[config.mk]
export PLATFORM = asap7
export DESIGN_NAME = mod_n_counter
export DESIGN_NICKNAME = d
export VERILOG_FILES = /design/src/rtl/mod_n_counter_pkg.sv /design/src/rtl/clk_prescaler.sv /design/src/rtl/mod_n_counter.sv
export SDC_FILE = /design/constraint.sdc
export NUM_CORES = 1
export LEC_CHECK = 0
export BUFFER_PORTS_ARGS = -buffer_cell BUFx2_ASAP7_75t_R
export CORE_AREA = 1.5 1.5 5.6 5.8
export CORNER = BC
export CTS_CLUSTER_DIAMETER = 40
export DETAILED_ROUTE_END_ITERATION = 10
export DIE_AREA = 0 0 7.1 7.3
export PLACE_DENSITY = 0.66
export SYNTH_ARGS = -nofsm -noshare
export SYNTH_HDL_FRONTEND = slang
export SYNTH_HIERARCHICAL = 1
export SYNTH_MINIMUM_KEEP_SIZE = 0
export SYNTH_SLANG_ARGS = --single-unit
[constraint.sdc]
# times in ps, capacitances in fF
create_clock -name clk -period 140 [get_ports clk]
set_input_delay 14 -clock clk [delete_from_list [all_inputs] [get_ports clk]]
set_output_delay 14 -clock clk [all_outputs]
set_load 1 [all_outputs]
[src/rtl/mod_n_counter_pkg.sv]
// Shared constants and helpers for the modulo-N counter family (board LED
// counter and 7-seg digit chains).
package mod_n_counter_pkg;

  localparam logic DIR_UP   = 1'b1;
  localparam logic DIR_DOWN = 1'b0;

  localparam int LED_MODULUS   = 12;
  localparam int LED_PRESCALE  = 1;
  localparam int DIGIT_MODULUS = 10;

  typedef enum logic [1:0] {
    OP_HOLD = 2'd0,
    OP_STEP = 2'd1,
    OP_LOAD = 2'd2,
    OP_CLR  = 2'd3
  } cnt_op_e;

  // Per-edge action, clear beats load beats step.
  function automatic cnt_op_e sel_op(input logic clr, input logic load, input logic step);
    if (clr)  return OP_CLR;
    if (load) return OP_LOAD;
    if (step) return OP_STEP;
    return OP_HOLD;
  endfunction

endpackage

[src/rtl/clk_prescaler.sv]
// Enable-gated prescaler: emits a one-cycle step every PRESCALE enabled cycles.
// Also used by display refresh logic.
module clk_prescaler #(
  parameter int PRESCALE = 1
) (
  input  logic clk,
  input  logic reset,
  input  logic en,
  input  logic sync_clr,
  output logic step
);

  localparam int            PW   = (PRESCALE > 1) ? $clog2(PRESCALE) : 1;
  localparam logic [PW-1:0] LAST = PW'(PRESCALE - 1);

  if (PRESCALE < 1) begin : g_bad_prescale
    $error("clk_prescaler: PRESCALE must be >= 1");
  end

  logic [PW-1:0] pre;

  // With PRESCALE=1 the phase register stays at zero, so step follows en.
  assign step = en && (pre == LAST);

  always_ff @(posedge clk or negedge reset) begin
    if (!reset)               pre <= '0;
    else if (sync_clr || step) pre <= '0;
    else if (en)              pre <= pre + PW'(1);
  end

endmodule

[src/rtl/mod_n_counter.sv]
// Parametrised modulo-N up/down counter with clear, clamped load, prescaled
// enable and cascade carry/borrow for digit chains.
module mod_n_counter
  import mod_n_counter_pkg::*;
#(
  parameter int MODULUS  = LED_MODULUS,
  parameter int WIDTH    = 4,
  parameter int PRESCALE = LED_PRESCALE
) (
  input  logic             clk,
  input  logic             reset,
  input  logic             en,
  input  logic             up,
  input  logic             clr,
  input  logic             load,
  input  logic [WIDTH-1:0] load_val,
  output logic [WIDTH-1:0] count,
  output logic             tc,
  output logic             co
);

  localparam logic [WIDTH-1:0] TOP = WIDTH'(MODULUS - 1);

  if (MODULUS < 2 || (WIDTH < 31 && MODULUS > (1 << WIDTH))) begin : g_bad_params
    $error("mod_n_counter: need 2 <= MODULUS <= 2**WIDTH");
  end

  logic    step;
  cnt_op_e op;

  clk_prescaler #(.PRESCALE(PRESCALE)) u_prescaler (
    .clk      (clk),
    .reset    (reset),
    .en       (en),
    .sync_clr (clr | load),
    .step     (step)
  );

  assign op = sel_op(clr, load, step);

  always_ff @(posedge clk or negedge reset) begin
    if (!reset) begin
      count <= '0;
    end else begin
      unique case (op)
        OP_CLR:  count <= '0;
        OP_LOAD: count <= (load_val > TOP) ? TOP : load_val;
        OP_STEP: begin
          if (up == DIR_DOWN) count <= (count == '0)  ? TOP : count - WIDTH'(1);
          else                count <= (count == TOP) ? '0  : count + WIDTH'(1);
        end
        default: count <= count;
      endcase
    end
  end

  assign tc = (up == DIR_UP) ? (count == TOP) : (count == '0);
  // Gate with reset so a down-counting enabled chain never carries while held in reset.
  assign co = reset && tc && (op == OP_STEP);

endmodule

==> out/results.txt, run 1 <==
Layout Nets = 99
Diodes inserted = 0
drt wl/cell = 1.21 um
DRT antenna net count = 0
Synth top area share = 0.299
CP Launch Type = flop
final setup vio count = 5
period utilization = 1.32
post-synthesis average cell area = 0.124 sq um
Vias = 578
CP Capture Type = primary output
global-route wire length before repair = 239 um
largest net degree at the start of global routing = 7
min Tclk post-route = 184 ps
CTS sink count = 5
Port Buffer Count = 15
die area = 51.8 sq um
Worst Hold Class = input pin to flop
Post-Route Setup TNS = -163 ps
# IOs = 16
core area = 16.4 sq um
final worst slack = -44.3 ps
number of synthesized register bits = 5
die span in y = 7.30 um
sequential-to-total area share from yosys stat = 0.299
Distinct cells, synth = 26
post-synth top area cell = DFFASRHQNx1
# DRC = 0
violated checks = negative setup slack
Skew-Pair Late Insertion Delay = 26 ps
drt initial violations = 18
grt ovf = 0
most common cell after layout, fill and taps aside = BUFx2
worst clock skew = 0.720 ps
Worst Max-Slew Pin Slew = 40.5 ps
P_leak = 5.87 nW
Clock Tree Root = BUFx2
CTS Buf Count = 3
CTS tree = built
CP max stage delay = 54 ps
Worst-path clk slew = 9 ps
Routed WL = 143 um
mapped cell area = 6.34 sq um
Worst Path Required = 126 ps
unrepaired setup endpoints after global routing = yes
Synth Warn # = 33
status = complete, but fails checks
Power Density = 18800 nW/um^2
total power draw = 0.191 mW
Cell Rows = 15
master of the slowest instance on the critical path = DFFASRHQNx1
Area Growth Syn to Fin = 60.0%
gr usage total = 0.0373
largest cells by area after synthesis = DFFASRHQNx1 30%, AO21x1 6.9%, OA21x2 6.4%
kind of critical path = flop to primary output
Slew headroom = 0.873
post-layout util = 0.619
vias in the first global route = 549
worst-path cell chain = INVx4, OR3x2, NOR2x1, OA21x2, AND3x1, BUFx3
Cells after Synth = 51
vias per inst = 4.90
Slew Limit Fails = 0
VDD IR-drop max = 4550 uV
Max Fclk = 5.43 GHz
most frequent cells in the layout = 20 x BUFx2, 13 x BUFx3
worst-case clock buffer depth = 2
Setup WS pre-CTS = -21.9 ps
GP Congestion = 0.493
initial core utilization = 0.387
crit path max fanout = 4
Worst Path Arrival = 170 ps
share of cells above drive strength 1 = 0.625
max cap viols = 0
DP Wirelength = 116 um
final hold vios = 0
# H-tree levels = 1
Pre-antenna DRT Iters = 2
Die Wd = 7.10 um
-- Yosys cell counts --
cell / count
NOR2x1: 4
OA22x2: 1
AO222x2: 1
INVx5: 1
AO221x1: 1
OR4x1: 1
OR2x2: 2
OA21x2: 4
OR3x1: 1
AND3x1: 2
INVx4: 2
OR3x2: 1
XNOR2x2: 1
AND2x2: 3
AO21x1: 5
AOI21x1: 1
OAI21x1: 1
NAND2x1: 2
INVx1: 5
DFFASRHQNx1: 5
XOR2x2: 1
OA211x2: 1
AND2x4: 1
TIEHIx1: 2
AO33x2: 1
NOR3x1: 1
-- critical path, delay by kind of cell, from the launching register on --
family	cells	cell delay, ps
compound gates	1	18
buf+inv	2	20
flops	1	54
simple gates	3	52
-- path summary, 6_finish.rpt --
check                      slack [ps]  depth (start not counted)                        start                          end
max                               -44                          6         count[0]$_DFFE_PN0P_                           co
min                                 8                          2                  load_val[3]         count[3]$_DFFE_PN0P_
min in group asynchronous           8                          3                        reset         count[1]$_DFFE_PN0P_
min reg2reg                        52                          2  u_prescaler/pre$_DFFE_PN0P_  u_prescaler/pre$_DFFE_PN0P_
max in group asynchronous         120                          3                        reset  u_prescaler/pre$_DFFE_PN0P_
max reg2reg                       -40                          7         count[0]$_DFFE_PN0P_         count[3]$_DFFE_PN0P_
-- flip-flops by register name (all words and copies together), names as in the netlist --
register and flops:
count 4, u_prescaler/pre 1
-- through the flow --
| stage | area (sq um) | hold WS [ps] | std cells |
|---|---|---|---|
| floorplan | 6.53 | -2.90 | 54 |
| global placement | 9.03 | 16.1 | 105 |
| detailed placement | 9.03 | 16.6 | 105 |
| CTS | 10.0 | 7.34 | 117 |
| global route | 10.1 | 6.61 | 118 |
| finish | 10.1 | 7.61 | 118 |
-- power breakdown --
group | internal, mW | switching (mW) | total (mW) | leakage (nW)
registers | 0.0403 | 0.00603 | 0.0463 | 0.531
clock network | 0.0374 | 0.0222 | 0.0596 | 0.174
logic | 0.0510 | 0.0341 | 0.0852 | 5.17
-- kinds of logic after synthesis --
group	share of synthesized area
xor gates and xnor gates	0.0506
DFF	0.299
other	0.0138
and+or+nand+nor	0.274
buffers and inverters	0.0782
AOI/OAI and AO/OA	0.285
-- layout make-up --
class,instances,area [sq um]
Fill cell,100,6.25
Multi-Input combinational cell,36,3.92
Timing Repair Buffer,30,2.45
Sequential cell,5,1.90
Tap cell,30,0.875
Inverter,8,0.496
Clock buffer,4,0.292
Tie cell,5,0.219
-- routing by layer --
| layer | up-vias | GRT usage | routed length (um) |
|---|---|---|---|
| M6 | 0 | 0 | 0 |
| M3 | 31 | 0.0662 | 60 |
| M2 | 296 | 0.0697 | 53 |
| M4 | 7 | 0.0187 | 17 |
| M7 | - | 0 | 0 |
| M5 | 0 | 0.0305 | 11 |
| M1 | 244 | - | - |
-- repair_timing --
item | 4_1_cts | 5_1_grt
hold buffers | 3 | 0
resized for setup | 2 | 1
endpoints found under the setup margin | 5 | 5
endpoints found under the hold margin | 6 | 0
pin swaps | 5 | 3
setup buffers | 5 | 1
No activity file was read; power rests on OpenSTA's default activity.
==> run 2, diff against run 1 <==
--- a/config.mk
+++ b/config.mk
@@ -5,13 +5,14 @@
 export SDC_FILE = /design/constraint.sdc
 export NUM_CORES = 1
 export LEC_CHECK = 0
+export ABC_AREA = 1
 export BUFFER_PORTS_ARGS = -buffer_cell BUFx2_ASAP7_75t_R
-export CORE_AREA = 1.5 1.5 5.6 5.8
+export CORE_MARGIN = 1.5
+export CORE_UTILIZATION = 42
 export CORNER = BC
 export CTS_CLUSTER_DIAMETER = 40
 export DETAILED_ROUTE_END_ITERATION = 10
-export DIE_AREA = 0 0 7.1 7.3
-export PLACE_DENSITY = 0.66
+export PLACE_DENSITY = 0.68
 export SYNTH_ARGS = -nofsm -noshare
 export SYNTH_HDL_FRONTEND = slang
 export SYNTH_HIERARCHICAL = 1
==> run 2 against run 1 <==
The run still ends with negative setup slack unresolved; total power up 17%; utilization grew 9.0 points; synthesized cell count up 37%; clock power grew 2%; largest cell class unchanged; largest power group unchanged.
==> out/results.txt, run 2 <==
status = complete, but fails checks
violated checks = negative setup slack
switching share of power = 0.376
CP Launch Type = flop
CP top delay family = flip-flops
core area = 17.7 sq um
logic gate share of total power = 0.524
Max Fclk = 6.04 GHz
sequential-to-total area share from yosys stat = 0.234
global-route wire length before repair = 272 um
initial core utilization = 0.457
Synth async-reset ratio = 1.00
Diodes inserted = 0
Worst Path Arrival = 152 ps
largest net degree at the start of global routing = 7
post-synthesis average cell area = 0.116 sq um
drt wl/cell = 1.27 um
vias per inst = 4.86
Cells after Synth = 70
P_leak = 7.58 nW
Worst-path clk slew = 10 ps
master of the slowest instance on the critical path = DFFASRHQNx1
Post-Route Setup TNS = -83.0 ps
post-synth top area cell = DFFASRHQNx1
largest family of logic cells by synthesized area = simple AND/OR/NAND/NOR gates
Clk pwr share = 0.272
die span in y = 7.39 um
top-count cell post-synth = INVx1
total power draw = 0.223 mW
Reg-to-Reg Start = count[0]$_DFFE_PN0P_
Min Hold Slack = 5.75 ps
CP Capture Type = primary output
Pre-antenna DRT Iters = 2
Worst Max-Slew Pin Slew = 37.0 ps
Cell Rows = 15
register share of total power = 0.203
Skew-Pair Late Insertion Delay = 26 ps
min Tclk post-route = 166 ps
VDD IR-drop max = 4700 uV
die area = 54.6 sq um
Adder-Cell Fraction of Synth Area = 0
Filler cells = 104
DP Wirelength = 133 um
Slew headroom = 0.884
crit path max fanout = 2
dpl cells = 125
CTS sink count = 5
Simple-Gate Fraction of Synth Area = 0.369
period utilization = 1.18
max reg flops = 4
final hold vios = 0
Crit path buffers/inverters = 2
worst-case clock buffer depth = 2
Worst Path Required = 126 ps
grt ovf = 0
most frequent cells in the layout = 20 x BUFx3, 18 x BUFx2, 10 x NAND2x1
Slew Limit Fails = 0
internal power = 0.139 mW
worst-path cell chain = BUFx3, NAND3x1, OAI22x1, AND3x2, BUFx3
mapped cell area = 8.09 sq um
most common cell after layout, fill and taps aside = BUFx3
drt initial violations = 1
share of cells above drive strength 1 = 0.522
unrepaired setup endpoints after global routing = yes
CTS Buf Count = 3
Sw Pwr = 0.0839 mW
final worst slack = -25.7 ps
# DRC = 0
# IOs = 16
CTS tree = built
DRT antenna net count = 0
Power Density = 17800 nW/um^2
Crit path top cell by count = BUFx3
r2r setup slk = -15 ps
Clock Tree Root = BUFx2
Layout Nets = 124
Register-to-Register Path Depth = 7
Distinct cells, synth = 24
complex-gate fraction of the synthesized area = 0.236
Synth top area share = 0.234
Finished Layout Cells = 143
synth cell count leaders = 13 x INVx1, 10 x NAND2x1, 5 x DFFASRHQNx1, 5 x OAI21x1
Most flops, register = count
Die Wd = 7.39 um
XOR/XNOR share of the synthesized area = 0
kind of critical path = flop to primary output
final setup vio count = 7
max cap viols = 0
GP Congestion = 0.477
number of synthesized register bits = 5
vias in the first global route = 669
Worst Hold Class = input pin to asynchronous set/reset pin
Vias = 695
largest registers = count: 4 flops, u_prescaler/pre: 1 flops
Port Buffer Count = 15
Area Growth Syn to Fin = 55.1%
Reg-to-Reg End = count[1]$_DFFE_PN0P_
gr usage total = 0.0420
Post-synth top flop = DFFASRHQNx1
largest cells by area after synthesis = DFFASRHQNx1 23%, NAND2x1 11%, NAND3x1 7.9%
CP max stage delay = 49 ps
Synth Warn # = 33
Routed WL = 182 um
worst clock skew = 1.45 ps
# H-tree levels = 1
[run 2: cell count changes after synthesis, sizes merged, moves of 2 or more]
cell	previous run	this run
AO21	5	3
NAND3	0	4
NOR2	4	6
INV	8	16
NAND2	2	11
BUF	0	3
AOI21	1	4
OAI21	1	5
OR3	2	0
AND2	4	1
[run 2: final cells by class]
cell class	count	area [sq um]	area share
repair buffers	39	3.50	0.279
multi-input cells	44	4.90	0.390
tie cells	5	0.219	0.0174
well taps	30	0.875	0.0697
flip-flops and latches	5	1.90	0.151
inverters	16	0.875	0.0697
clock buffers	4	0.292	0.0232
[run 2: through the flow]
stage | setup WS (ps) | instance area, sq um | utilization
2_1_floorplan | -0.311 | 8.22 | -
3_3_place_gp | -2.61 | 10.8 | 0.608
3_5_place_dp | -4.03 | 10.8 | 0.608
4_1_cts | -25.7 | 11.9 | 0.674
5_1_grt | -30.4 | 12.6 | 0.709
6_report | -25.7 | 12.6 | 0.709
[run 2: worst register-to-register path: stages, from the launching register on]
cell	delay, ps
DFFASRHQNx1	53
NOR2x2	14
BUFx3	15
BUFx6f	13
BUFx6f	13
OA21x2	16
OAI21x1	9
NAND3x1	11
[run 2: power groups by stage]
stage | Clock (mW) | Sequential, mW | Combinational [mW]
3_3_place_gp | 0 | 0.0461 | 0.0919
5_1_grt | 0.0637 | 0.0458 | 0.122
4_1_cts | 0.0612 | 0.0455 | 0.106
3_5_place_dp | 0 | 0.0461 | 0.0921
2_1_floorplan | 0 | 0.0472 | 0.0632
6_report | 0.0608 | 0.0454 | 0.117
[run 2: layer usage]
layer | track usage | routed length (um)
M7 | 0 | 0
M6 | 0 | 0
M5 | 0.0243 | 8
M4 | 0.0239 | 17
M3 | 0.0817 | 92
M2 | 0.0767 | 64
[run 2: worst max path at each step]
stage | depth (start not counted) | from | endpoint
2_1_floorplan | 5 | count[1]$_DFFE_PN0P_ | count[1]$_DFFE_PN0P_
3_3_place_gp | 6 | count[0]$_DFFE_PN0P_ | count[1]$_DFFE_PN0P_
3_5_place_dp | 6 | count[0]$_DFFE_PN0P_ | count[1]$_DFFE_PN0P_
4_1_cts | 7 | count[2]$_DFFE_PN0P_ | co
5_1_grt | 5 | count[1]$_DFFE_PN0P_ | co
6_report | 5 | count[1]$_DFFE_PN0P_ | co
[run 2: what timing repair did]
| action | CTS | global route |
|---|---|---|
| setup buffers | 6 | 6 |
| hold buffers | 3 | 0 |
| setup endpoints to repair | 7 | 9 |
| hold endpoints to repair | 6 | 0 |
| gates resized for setup | 7 | 8 |
| pin swaps | 7 | 5 |
[run 2: logic make-up after synthesis]
logic type,Yosys count
buf+inv,19
flops,5
compound gates,17
simple gates,27
other cells,2
